### config.mk
export PLATFORM = ihp-sg13g2
export DESIGN_NAME = dmem_arbiter
export DESIGN_NICKNAME = d
export VERILOG_FILES = /design/src/rtl/mem_pkg.sv /design/src/rtl/arb_starve_counter.sv /design/src/rtl/dmem_arbiter.sv
export SDC_FILE = /design/constraint.sdc
export NUM_CORES = 1
export LEC_CHECK = 0
export BUFFER_PORTS_ARGS = -buffer_cell sg13g2_buf_1
export CORE_ASPECT_RATIO = 0.9
export CORE_MARGIN = 35
export CORE_UTILIZATION = 40
export CTS_CLUSTER_DIAMETER = 30
export DETAILED_ROUTE_END_ITERATION = 16
export PLACE_DENSITY_LB_ADDON = 0.08
export SYNTH_ARGS = -nofsm -noshare
export SYNTH_HDL_FRONTEND = slang
export SYNTH_SLANG_ARGS = --single-unit
export TNS_END_PERCENT = 30
### constraint.sdc
create_clock -name clk -period 2.5 [get_ports clk]
set_input_delay 0.25 -clock clk [delete_from_list [all_inputs] [get_ports clk]]
set_output_delay 0.25 -clock clk [all_outputs]
set_load 0.02 [all_outputs]
### src/rtl/mem_pkg.sv
// rtl/mem_pkg.sv - shared DataMem encodings and arbiter types
package mem_pkg;
    localparam int ADDR_W_DEF = 32;
    localparam int DATA_W_DEF = 32;

    typedef enum logic [1:0] {
        SIZE_BYTE = 2'd0,
        SIZE_HALF = 2'd1,
        SIZE_WORD = 2'd2
    } mem_size_e;

    typedef enum logic [1:0] {
        IDLE       = 2'd0,
        CPU_OWN    = 2'd1,
        DBG_OWN    = 2'd2,
        DBG_LOCKED = 2'd3
    } arb_state_e;

    typedef enum logic [1:0] {
        OWN_NONE = 2'd0,
        OWN_CPU  = 2'd1,
        OWN_DBG  = 2'd2
    } owner_e;
endpackage

### src/rtl/arb_starve_counter.sv
// rtl/arb_starve_counter.sv - saturating DBG wait counter with clear
module arb_starve_counter #(
    parameter int LIMIT = 4
) (
    input  logic clk,
    input  logic rst_n,
    input  logic clr,
    input  logic inc,
    output logic at_limit
);
    logic [3:0] count;

    assign at_limit = (count == 4'(LIMIT));

    always_ff @(posedge clk or negedge rst_n) begin
        if (!rst_n) begin
            count <= '0;
        end else if (clr) begin
            count <= '0;
        end else if (inc && !at_limit) begin
            count <= count + 4'd1;
        end
    end
endmodule

### src/rtl/dmem_arbiter.sv
// rtl/dmem_arbiter.sv - CPU-priority DataMem arbiter with DBG starvation guard and lock
module dmem_arbiter
    import mem_pkg::*;
#(
    parameter int ADDR_W       = ADDR_W_DEF,
    parameter int DATA_W       = DATA_W_DEF,
    parameter int STARVE_LIMIT = 4
) (
    input  logic              clk,
    input  logic              rst_n,
    input  logic              cpu_req,
    input  logic              cpu_wen,
    input  logic [1:0]        cpu_size,
    input  logic              cpu_sign,
    input  logic [ADDR_W-1:0] cpu_addr,
    input  logic [DATA_W-1:0] cpu_wdata,
    output logic [DATA_W-1:0] cpu_rdata,
    output logic              cpu_stall,
    input  logic              dbg_req,
    input  logic              dbg_lock,
    input  logic              dbg_wen,
    input  logic [1:0]        dbg_size,
    input  logic              dbg_sign,
    input  logic [ADDR_W-1:0] dbg_addr,
    input  logic [DATA_W-1:0] dbg_wdata,
    output logic              dbg_gnt,
    output logic              dbg_rvalid,
    output logic [DATA_W-1:0] dbg_rdata,
    output logic [ADDR_W-1:0] mem_addr,
    output logic [1:0]        mem_size,
    output logic              mem_sign,
    output logic              mem_wen,
    output logic [DATA_W-1:0] mem_wdata,
    input  logic [DATA_W-1:0] mem_rdata
);
    arb_state_e state;
    owner_e     owner;
    logic       at_limit;
    logic       dbg_access;
    logic       cpu_access;

    // Owner is forced to none while reset is held so the port goes quiet at once.
    always_comb begin
        owner = OWN_NONE;
        if (!rst_n) begin
            owner = OWN_NONE;
        end else if (state == DBG_LOCKED) begin
            owner = OWN_DBG;
        end else if (dbg_req && (!cpu_req || at_limit)) begin
            owner = OWN_DBG;
        end else if (cpu_req) begin
            owner = OWN_CPU;
        end
    end

    assign dbg_access = (owner == OWN_DBG) && dbg_req;
    assign cpu_access = (owner == OWN_CPU);
    assign dbg_gnt    = dbg_access;
    assign cpu_stall  = rst_n && cpu_req && !cpu_access;
    assign cpu_rdata  = cpu_access ? mem_rdata : '0;

    always_comb begin
        mem_addr  = '0;
        mem_size  = '0;
        mem_sign  = 1'b0;
        mem_wen   = 1'b0;
        mem_wdata = '0;
        if (dbg_access) begin
            mem_addr  = dbg_addr;
            mem_size  = dbg_size;
            mem_sign  = dbg_sign;
            mem_wen   = dbg_wen;
            mem_wdata = dbg_wdata;
        end else if (cpu_access) begin
            mem_addr  = cpu_addr;
            mem_size  = cpu_size;
            mem_sign  = cpu_sign;
            mem_wen   = cpu_wen;
            mem_wdata = cpu_wdata;
        end
    end

    arb_starve_counter #(.LIMIT(STARVE_LIMIT)) u_starve (
        .clk      (clk),
        .rst_n    (rst_n),
        .clr      (dbg_access || !dbg_req),
        .inc      (dbg_req && !dbg_access),
        .at_limit (at_limit)
    );

    always_ff @(posedge clk or negedge rst_n) begin
        if (!rst_n) begin
            state      <= IDLE;
            dbg_rvalid <= 1'b0;
            dbg_rdata  <= '0;
        end else begin
            dbg_rvalid <= dbg_access && !dbg_wen;
            if (dbg_access && !dbg_wen) begin
                dbg_rdata <= mem_rdata;
            end
            if (state == DBG_LOCKED) begin
                if (!dbg_lock) begin
                    state <= IDLE;
                end
            end else begin
                case (owner)
                    OWN_DBG: state <= dbg_lock ? DBG_LOCKED : DBG_OWN;
                    OWN_CPU: state <= CPU_OWN;
                    default: state <= IDLE;
                endcase
            end
        end
    end
endmodule

==> reports/results.tsv, run 1 <==
metric	value	unit
Post-Route WL	24800	um
syn_area_per_cell	14.5	um2
DRC violations left	0	
H-tree depth	3	
crit path launch type	register	
compound-gate portion of the synthesized area	12.2	%
setup violators final	0	
die area	0.0358	mm2
mapped cell area	0.00567	mm2
RSZ-0062 raised after global routing	false	
clock group share of total power	13.9	%
Post-Syn Instances	390	
Final Hold Fails	0	
most common cell after layout, fill and taps aside	buf_1	
die height	183	um
Layout Nets	903	
drt first pass iters	4	
vias in the first global route	4099	
# IOs	308	
multiplexer share of the synthesized area	10.6	%
largest family of logic cells by synthesized area	simple AND/OR/NAND/NOR gates	
TritonCTS clock tree	built	
Flop pwr share	56.0	%
area grow syn2layout	38.3	%
DIE WIDTH	196	um
initial antenna violation count	0	
Rows	29	
Power per Cell Area	237	mW/mm2
antenna cells	0	
hold buffer count at cts	0	
clock slew at reported path FFs	40	ps
Psw	509	uW
critical path class	register to output pin	
leakage power	0.399	uW
Net Sw Frac	27.4	%
Via Count	4052	
synth warn	1	
Clock Path Buffers	2	
Netlist cell types	24	
Tapcells	0	
GRT Util Overall	8.85	%
flops & latches, synth	39	
Hold Crit Class	primary input to register	
first-pass GRT wire length	34300	um
Int Pwr	1350	uW
routed len/inst	34.0	um
R2R Setup Slk	950	ps
crit share post-route	79.9	%
IO Port Bufs	307	
Layout Skew	2.49	ps
WHS	236	ps
simple-gate area share of the yosys netlist	30.0	%
Worst-Skew Late Latency	210	ps
vias per cell	5.56	
Initial Util	41.3	%
largest net degree at the start of global routing	9	
XOR/XNOR share of the synthesized area	0.768	%
most frequent cells in the layout	377 x buf_1, 75 x nand2_1, 69 x o21ai_1	
worst vdd ir	5.98	mV
endpoint type of the worst setup path	output pin	
layout cell share with drive strength beyond 1	1.92	%
worst-path maximum fanout	8	
total congestion overflow	0	
Detail Route Antenna Nets	0	
FMAX	501	MHz
Setup TNS Final	0	ps
register area share after synthesis	33.7	%
Fillers	824	
status	finished clean	
max cap viols	0	
Iteration-0 DRC Markers	284	
Num CTS Buffers	9	
Comb power frac	30.1	%
Post-CTS Resized	0	
area occupied by multi-input gates	0.00304	mm2
max-fanout violation count	0	
Setup Buffers After CTS	0	
Worst Max-Slew Pin Slew	255	ps
Final Critical Period	2000	ps
CP arrival	1750	ps
Slew headroom	89.8	%
final max-slew violation count	0	
Root Buffer	buf_4	
DP Wirelength	22600	um
syn_nets	563	
Req. time, crit path	2250	ps
ys flop type	dfrbpq_1	
total power	1860	uW
routability cong.	0.641	
core area	0.0137	mm2
FF+latch area	0.00191	mm2
clk sinks	39	
path summary, 6_finish.rpt:
check | startpoint | endpoint | cells after the start
setup reg to reg | u_starve.count[1] | dbg_rdata[23] | 6
setup / recovery | u_starve.count[1] | mem_addr[20] | 8
min in group asynchronous | rst_n | dbg_rdata[4] | 3
hold reg to reg | dbg_rdata[12] | dbg_rdata[12] | 1
hold / removal | dbg_lock | state[0] | 2
max in group asynchronous | rst_n | dbg_rdata[30] | 7
metrics by stage:
step           utilization (%)  setup slack (ps)  cells  cell area (um2)
5_1_grt                   57.1               342    729             7850
3_3_place_gp              56.2               751    719             7710
2_1_floorplan                -              1240    390             5670
6_report                  57.1               503    729             7850
3_5_place_dp              56.2               670    719             7710
4_1_cts                   57.1               488    729             7850
per-layer routing:
| layer | up-vias | global-route usage (%) | wire length (um) |
|---|---|---|---|
| Metal5 | - | 0 | 0 |
| Metal3 | 84 | 14.2 | 11300 |
| Metal2 | 1869 | 22.0 | 13200 |
| Metal1 | 2099 | - | - |
| Metal4 | 0 | 0 | 306 |
critical path: stages (launching register included):
cell      delay [ps]
dfrbpq_1         230
nor2_2            70
a221oi_1         240
nand2b_1         200
buf_1            170
buf_1            190
buf_1            200
o21ai_1          100
buf_1            130
registers in the layout, indices dropped and copies added (netlist names):
name and cells:
u_starve.count 4, dbg_rdata 32, dbg_rvalid 1, state 2
final cells by class:
cell class              count  share of cell area (%)
multi-input cells         299                    38.8
repair buffers            377                    34.9
flip-flops and latches     39                    24.3
clock buffers               9                    1.66
inverters                   4                   0.277
clock inverters             1                  0.0694
cell usage after synthesis (2+ instances only):
| cell | instances | area share, % |
|---|---|---|
| nand2_1 | 75 | 9.6 |
| o21ai_1 | 69 | 11 |
| nand4_1 | 68 | 13 |
| dfrbpq_1 | 39 | 34 |
| and2_1 | 33 | 5.3 |
| mux2_1 | 30 | 9.6 |
| buf_1 | 26 | 3.3 |
| buf_2 | 9 | 1.4 |
| buf_16 | 6 | 4.8 |
| buf_8 | 6 | 2.5 |
| inv_1 | 4 | 0.38 |
| nor2_1 | 4 | 0.51 |
| a21oi_1 | 3 | 0.48 |
| mux2_2 | 3 | 1.1 |
| xor2_1 | 3 | 0.77 |
| a221oi_1 | 2 | 0.51 |
| nand2b_1 | 2 | 0.32 |
| nand3_1 | 2 | 0.32 |
power groups by stage:
stage,Combinational [uW],Sequential [uW],Clock (uW)
2_1_floorplan,264,1110,0
3_3_place_gp,562,1050,0
3_5_place_dp,568,1050,0
4_1_cts,570,1040,267
5_1_grt,614,1050,291
6_report,559,1040,259
cells by family (layout without fill, tap and decap cells):
group	after synthesis	after routing
compound gates	75	75
xor+xnor	3	3
buf+inv	52	391
flops	39	39
mux	33	33
simple gates	188	188
No activity file was read; power rests on OpenSTA's default activity.
==> inputs of run 2 (changes only) <==
--- a/config.mk
+++ b/config.mk
@@ -5,10 +5,11 @@
 export SDC_FILE = /design/constraint.sdc
 export NUM_CORES = 1
 export LEC_CHECK = 0
+export ABC_AREA = 1
 export BUFFER_PORTS_ARGS = -buffer_cell sg13g2_buf_1
 export CORE_ASPECT_RATIO = 0.9
 export CORE_MARGIN = 35
-export CORE_UTILIZATION = 40
+export CORE_UTILIZATION = 36
 export CTS_CLUSTER_DIAMETER = 30
 export DETAILED_ROUTE_END_ITERATION = 16
 export PLACE_DENSITY_LB_ADDON = 0.08
==> constraint.sdc (replaced) <==
create_clock -name clk -period 1.8 [get_ports clk]
set_input_delay 0.18 -clock clk [delete_from_list [all_inputs] [get_ports clk]]
set_output_delay 0.18 -clock clk [all_outputs]
set_load 0.02 [all_outputs]
==> run 2 against run 1 <==
Net effect: wire length fell by 0.44%; setup slack got worse by 370 ps; synthesized cell count rose by 13%; largest power group unchanged; sequential power rose by 40%.
==> reports/results.tsv, run 2 <==
metric	value	unit	change
core area	0.0137	mm2	about the same
vias per cell	4.94		was 5.56
FMAX	600	MHz	
antenna cells	0		unchanged
largest net degree at the start of global routing	9		unchanged
Fillers	852		was 824
crit path launch type	register		unchanged
syn_nets	612		was 563
clock slew at reported path FFs	40	ps	about the same
Metal3 Wirelength	11800	um	was 11300 um
crit-path cells	inv_1, nor2_1, nand2_1, nand2_1, nand2_2, nand2_1, nor3_2, buf_2, buf_4, buf_4, nand2_1, o21ai_1, buf_1		was nor2_2, a221oi_1, nand2b_1, buf_1, buf_1, buf_1, o21ai_1, buf_1
Top Metal Used	Metal4		unchanged
max reg flops	32		unchanged
crit-path most repeated cell	nand2_1		was buf_1
flops & latches, synth	39		unchanged
Req. time, crit path	1620	ps	was 2250 ps
Detail Route Antenna Nets	0		unchanged
Clock Path Buffers	2		unchanged
CP arrival	1490	ps	was 1750 ps
routed len/inst	31.6	um	was 34.0 um
area leader, netlist	dfrbpq_1		unchanged
area grow syn2layout	51.4	%	was 38.3%
sum of routed wire segments on Metal2	12100	um	was 13200 um
most frequent cells in the layout	328 x buf_1, 138 x nand2_1, 79 x inv_1		was 377 x buf_1, 75 x nand2_1, 69 x o21ai_1
vias in the first global route	3899		was 4099
Worst-Skew Late Latency	220	ps	was 210 ps
endpoint type of the worst setup path	output pin		unchanged
# IOs	308		unchanged
clk sinks	39		unchanged
Crit-path slowest cell	dfrbpq_1		was a221oi_1
largest cells by area after synthesis	dfrbpq_1 38%, nand2_1 20%, o21ai_1 12%		was dfrbpq_1 34%, nand4_1 13%, o21ai_1 11%
GRT Util Overall	8.87	%	was 8.85%
layout cell share with drive strength beyond 1	6.53	%	was 1.92%
crit share post-route	92.7	%	
most common cell after layout, fill and taps aside	buf_1		unchanged
WHS	136	ps	was 236 ps
TritonCTS clock tree	built		unchanged
biggest regs	dbg_rdata: 32 flops, u_starve.count: 4 flops, state: 2 flops		unchanged
Initial Util	37.0	%	was 41.3%
total congestion overflow	0		unchanged
IO Port Bufs	307		unchanged
first-pass GRT wire length	33500	um	was 34300 um
status	finished clean		unchanged
Iteration-0 DRC Markers	237		was 284
H-tree depth	3		unchanged
top-count cell post-synth	nand2_1		unchanged
Hold Crit Class	primary input to register		unchanged
Layout Skew	6.11	ps	was 2.49 ps
max cap viols	0		unchanged
Final Critical Period	1670	ps	
top cell type's share of synthesized area	37.8	%	was 33.7%
total power	2580	uW	was 1860 uW
RSZ-0062 raised after global routing	true		was false
Power per Cell Area	338	mW/mm2	was 237 mW/mm2
DRC violations left	0		unchanged
Worst Max-Slew Pin Slew	445	ps	was 255 ps
DP Wirelength	22500	um	was 22600 um
worst vdd ir	7.41	mV	was 5.98 mV
most flop-heavy register	dbg_rdata		unchanged
hold buffer count at cts	0		unchanged
routability cong.	0.649		was 0.641
die height	182	um	was 183 um
Tapcells	0		unchanged
top cells by count, synth	139 x nand2_1, 79 x inv_1, 69 x o21ai_1		was 75 x nand2_1, 69 x o21ai_1, 68 x nand4_1
Via Count	3860		was 4052
Slew headroom	82.3	%	was 89.8%
Num CTS Buffers	9		unchanged
Setup TNS Final	0	ps	unchanged
drt first pass iters	4		unchanged
leakage power	0.402	uW	was 0.399 uW
worst-path maximum fanout	8		unchanged
max incr delay on CP	180	ps	was 240 ps
Metal4 WL	782	um	was 306 um
register area share after synthesis	37.8	%	was 33.7%
Layout Nets	955		was 903
initial antenna violation count	0		unchanged
Post-Route WL	24700	um	was 24800 um
die area	0.0356	mm2	was 0.0358 mm2
DIE WIDTH	195	um	was 196 um
max-fanout violation count	0		unchanged
Root Buffer	buf_4		unchanged
critical path class	register to output pin		unchanged
synth warn	1		unchanged
Final Hold Fails	0		unchanged
mapped cell area	0.00506	mm2	was 0.00567 mm2
Rows	29		unchanged
ys flop type	dfrbpq_1		unchanged
syn_area_per_cell	11.5	um2	was 14.5 um2
setup violators final	0		unchanged
Post-Syn Instances	439		was 390
Netlist cell types	16		was 24
final max-slew violation count	0		unchanged
run 2: cell types whose count changed after synthesis, moves of 3 or more:
cell,delta
mux2_2,-3
inv_1,+75
xor2_1,-3
nand2_1,+64
nor2b_1,+32
and2_1,-33
nand4_1,-35
buf_8,-5
buf_1,-8
nor3_1,+4
nor2_1,+3
buf_16,-6
mux2_1,-30
run 2: report_power, final:
part	switching, uW	internal (uW)
clock	199	185
sequential	50.2	1410
combinational	474	267
run 2: critical path, delay by kind of cell, from the launching register on:
family | cells | cell delay [ps]
compound gates | 1 | 50
simple gates | 7 | 450
flops | 1 | 180
buf+inv | 5 | 580
run 2: kinds of logic after synthesis:
kind of cell | count (synthesis) | share of synthesized area (%)
simple gates | 216 | 34.7
buf+inv | 112 | 14.4
compound gates | 71 | 12.8
flops | 39 | 37.8
xor+xnor | 1 | 0.287
run 2: final cells by class:
cell class | instances | area, um2 | area share, %
timing repair buffer | 365 | 2750 | 35.9
multi-input combinational | 288 | 2430 | 31.7
sequential | 39 | 1910 | 24.9
inverter | 79 | 432 | 5.64
clock buffer | 9 | 131 | 1.71
clock inverter | 1 | 5.44 | 0.0711
run 2: timing repair:
item	in CTS	in global routing
endpoints found under the setup margin	8	75
resized for setup	2	39
setup buffers	0	7
run 2: worst paths after layout:
| check | endpoint | slack [ps] | cells past startpoint | from |
|---|---|---|---|---|
| worst min register to register | u_starve.count[0] | 270 | 1 | u_starve.count[0] |
| min in group asynchronous | dbg_rdata[14] | 280 | 1 | rst_n |
| worst min-delay path | dbg_rdata[7] | 140 | 3 | mem_rdata[7] |
| worst max-delay path | mem_addr[19] | 130 | 13 | u_starve.count[2] |
| worst max register to register | dbg_rdata[8] | 420 | 10 | u_starve.count[2] |
| max in group asynchronous | dbg_rdata[25] | 650 | 5 | rst_n |
run 2: routing by layer:
| metal | up-vias | GRT usage (%) |
|---|---|---|
| Metal3 | 61 | 15.1 |
| Metal5 | - | 0 |
| Metal1 | 2077 | - |
| Metal4 | 0 | 0.207 |
| Metal2 | 1722 | 20.8 |
run 2: metrics by stage:
| step | utilization (%) | cell area, um2 | std cells | setup WS [ps] |
|---|---|---|---|---|
| 2_1_floorplan | - | 5060 | 439 | 569 |
| 3_3_place_gp | 53.9 | 7370 | 764 | 271 |
| 6_report | 56.0 | 7660 | 781 | 132 |
| 5_1_grt | 56.0 | 7660 | 781 | -24.7 |
| 3_5_place_dp | 53.9 | 7370 | 764 | 191 |
| 4_1_cts | 54.9 | 7510 | 774 | 3.45 |
==> inputs of run 3 (changes only) <==
--- a/config.mk
+++ b/config.mk
@@ -5,7 +5,6 @@
 export SDC_FILE = /design/constraint.sdc
 export NUM_CORES = 1
 export LEC_CHECK = 0
-export ABC_AREA = 1
 export BUFFER_PORTS_ARGS = -buffer_cell sg13g2_buf_1
 export CORE_ASPECT_RATIO = 0.9
 export CORE_MARGIN = 35
@@ -15,5 +14,6 @@
 export PLACE_DENSITY_LB_ADDON = 0.08
 export SYNTH_ARGS = -nofsm -noshare
 export SYNTH_HDL_FRONTEND = slang
+export SYNTH_HIERARCHICAL = 1
 export SYNTH_SLANG_ARGS = --single-unit
 export TNS_END_PERCENT = 30
==> run 3 against run 2 <==
Net effect: fmax fell by 0.46%; first-iteration DRC count fell by 11%; hold slack better by 20 ps; sequential share of layout area increased by 0.19 points; area after synthesis up 1.6%; clock skew shrank 4.0 ps; critical path type unchanged; largest power group unchanged.
==> reports/results.tsv, run 3 <==
metric	value	unit	change
status	finished clean		unchanged
area grow syn2layout	47.9	%	was 51.4%
Int Pwr	1850	uW	was 1860 uW
Iteration-0 DRC Markers	211		was 237
Non-Filler Instances	720		was 781
compound-gate portion of the synthesized area	13.6	%	was 12.8%
Netlist cell types	22		was 16
top cell type's share of synthesized area	37.2	%	was 37.8%
Clock Path Buffers	2		unchanged
worst setup path endpoint	mem_addr[8]		was mem_addr[19]
Power per Cell Area	333	mW/mm2	was 338 mW/mm2
Final Hold Fails	0		unchanged
largest net degree at the start of global routing	9		unchanged
drt first pass iters	4		unchanged
endpoint type of the worst setup path	output pin		unchanged
ys flop type	dfrbpq_1		unchanged
placed cells	708		was 764
top cells by count, synth	73 x o21ai_1, 70 x inv_1, 70 x nand3_1		was 139 x nand2_1, 79 x inv_1, 69 x o21ai_1
Layout Nets	894		was 955
max cap viols	0		unchanged
Final Critical Period	1680	ps	was 1670 ps
mapped cell area	0.00514	mm2	was 0.00506 mm2
routability cong.	0.647		was 0.649
clock slew at reported path FFs	40	ps	about the same
worst reg2reg startpoint	u_starve/count[1]		was u_starve.count[2]
IO Port Bufs	307		unchanged
worst vdd ir	4.80	mV	was 7.41 mV
DP Wirelength	23000	um	was 22500 um
biggest regs	dbg_rdata: 32 flops, u_starve/count: 4 flops, state: 2 flops		was dbg_rdata: 32 flops, u_starve.count: 4 flops, state: 2 flops
Psw	684	uW	was 722 uW
multiplexer share of the synthesized area	11.3	%	was 0%
setup violators final	0		unchanged
leakage power	0.415	uW	was 0.402 uW
Root Buffer	buf_4		unchanged
crit-path most repeated cell	buf_1		was nand2_1
worst-path maximum fanout	6		was 8
top-count cell post-synth	o21ai_1		was nand2_1
Num CTS Buffers	9		unchanged
core area	0.0138	mm2	was 0.0137 mm2
critical path class	register to output pin		unchanged
die height	183	um	was 182 um
most frequent cells in the layout	345 x buf_1, 73 x o21ai_1, 71 x inv_1		was 328 x buf_1, 138 x nand2_1, 79 x inv_1
vias per cell	5.20		was 4.94
CP arrival	1500	ps	was 1490 ps
hold buffer count at cts	0		unchanged
Worst Max-Slew Pin Slew	233	ps	was 445 ps
Initial Util	37.3	%	was 37.0%
Post-Syn Instances	374		was 439
TritonCTS clock tree	built		unchanged
Slew headroom	90.7	%	was 82.3%
clock group share of total power	14.9	%	about the same
max-fanout violation count	0		unchanged
Worst Reg-to-Reg Cells	6		was 10
crit-path cells	nand2b_1, nor3_2, nand2b_1, o21ai_1, buf_4, buf_1, buf_1, o21ai_1, buf_1		was inv_1, nor2_1, nand2_1, nand2_1, nand2_2, nand2_1, nor3_2, buf_2, buf_4, buf_4, nand2_1, o21ai_1, buf_1
first-pass GRT wire length	34200	um	was 33500 um
H-tree depth	3		unchanged
FMAX	597	MHz	was 600 MHz
CP Buf/Inv Count	4		was 5
max incr delay on CP	200	ps	was 180 ps
Flop pwr share	56.3	%	was 56.5%
most flop-heavy register	dbg_rdata		unchanged
XOR/XNOR share of the synthesized area	0.847	%	was 0.287%
crit share post-route	93.1	%	was 92.7%
Top delay family on crit path	buffers and inverters		unchanged
layout cell share with drive strength beyond 1	4.72	%	was 6.53%
Crit-path slowest cell	dfrbpq_1		unchanged
Layout Skew	2.12	ps	was 6.11 ps
DIE WIDTH	196	um	was 195 um
CP startpoint	u_starve/count[1]		was u_starve.count[2]
Req. time, crit path	1620	ps	about the same
# IOs	308		unchanged
antenna cells	0		unchanged
Rows	29		unchanged
vias in the first global route	3846		was 3899
routed len/inst	34.8	um	was 31.6 um
Hold Crit Class	primary input to register		unchanged
final max-slew violation count	0		unchanged
syn_area_per_cell	13.7	um2	was 11.5 um2
max reg flops	32		unchanged
clk sinks	39		unchanged
Comb power frac	28.7	%	about the same
Tapcells	0		unchanged
register area share after synthesis	37.2	%	was 37.8%
die area	0.0359	mm2	was 0.0356 mm2
worst slack after detailed placement	224	ps	was 191 ps
cell count along the critical path	9		was 13
area leader, netlist	dfrbpq_1		unchanged
total congestion overflow	0		unchanged
largest family of logic cells by synthesized area	simple AND/OR/NAND/NOR gates		unchanged
crit path launch type	register		unchanged
initial antenna violation count	0		unchanged
simple-gate area share of the yosys netlist	21.6	%	was 34.7%
DRC violations left	0		unchanged
syn_nets	547		was 612
Worst-Skew Late Latency	220	ps	about the same
Net Sw Frac	27.0	%	was 27.9%
Detail Route Antenna Nets	0		unchanged
setup ws final	124	ps	was 132 ps
RSZ-0062 raised after global routing	true		unchanged
R2R Setup Slk	530	ps	was 420 ps
Via Count	3743		was 3860
flops & latches, synth	39		unchanged
Post-Route WL	25100	um	was 24700 um
worst reg2reg path endpoint	dbg_rdata[22]		was dbg_rdata[8]
most common cell after layout, fill and taps aside	buf_1		unchanged
largest cells by area after synthesis	dfrbpq_1 37%, o21ai_1 13%, nand3_1 12%		was dfrbpq_1 38%, nand2_1 20%, o21ai_1 12%
GRT Util Overall	9.07	%	was 8.87%
synth warn	4		was 1
## run 3: area by class of cell
| class | instances | area (um2) |
|---|---|---|
| fillers | 859 | 6190 |
| inverters | 70 | 381 |
| multi-input cells | 234 | 2440 |
| repair buffers | 367 | 2730 |
| clock buffers | 9 | 131 |
| clock inverters | 1 | 5.44 |
| flip-flops and latches | 39 | 1910 |
## run 3: worst min-delay path by stage
stage	from	to	slack (ps)	cells past startpoint
floorplan	rst_n	dbg_rdata[0]	280	0
global placement	dbg_rdata[20]	dbg_rdata[20]	310	1
detailed placement	dbg_rdata[13]	dbg_rdata[13]	310	1
CTS	dbg_lock	state[1]	140	3
global route	mem_rdata[20]	dbg_rdata[20]	140	2
finish	dbg_lock	state[1]	160	3
## run 3: kinds of logic (layout without fill, tap and decap cells)
kind of cell | count (synthesis) | in the layout
AOI/OAI and AO/OA | 76 | 76
and+or+nand+nor | 123 | 123
xor gates and xnor gates | 3 | 3
muxes | 32 | 32
DFF | 39 | 39
buffers and inverters | 101 | 447
## run 3: worst register-to-register path, stage by stage (launching register included)
cell and delay (ps):
dfrbpq_1 200, nand2b_1 120, nor3_2 120, nor2b_1 70
a21oi_2 210, buf_1 230, mux2_1 200
## run 3: through the flow
step                      power (uW)  util [%]  setup TNS [ps]  area, um2  hold slack [ps]
after floorplan                 1830         -               0       5140              277
after global placement          2170      53.8               0       7410              307
after detailed placement        2180      53.8               0       7410              307
after CTS                       2560      54.8               0       7560              144
after global routing            2670      55.1           -6.20       7600              139
final                           2530      55.1               0       7600              156
## run 3: repair_timing
item	CTS	global route
endpoints found under the setup margin	20	85
pin swaps	1	1
gates resized for setup	0	14
setup buffers	1	1
## run 3: layer usage
metal / global-route usage, % / routed length [um]
Metal4: 0.229 / 1070
Metal3: 13.8 / 10600
Metal5: 0 / 0
Metal2: 23.3 / 13400
## run 3: power by group through the flow
stage	sequential, uW	combinational [uW]	clock, uW
6_report	1430	729	378
5_1_grt	1440	798	434
4_1_cts	1430	741	393
3_5_place_dp	1440	736	0
3_3_place_gp	1440	731	0
2_1_floorplan	1530	302	0
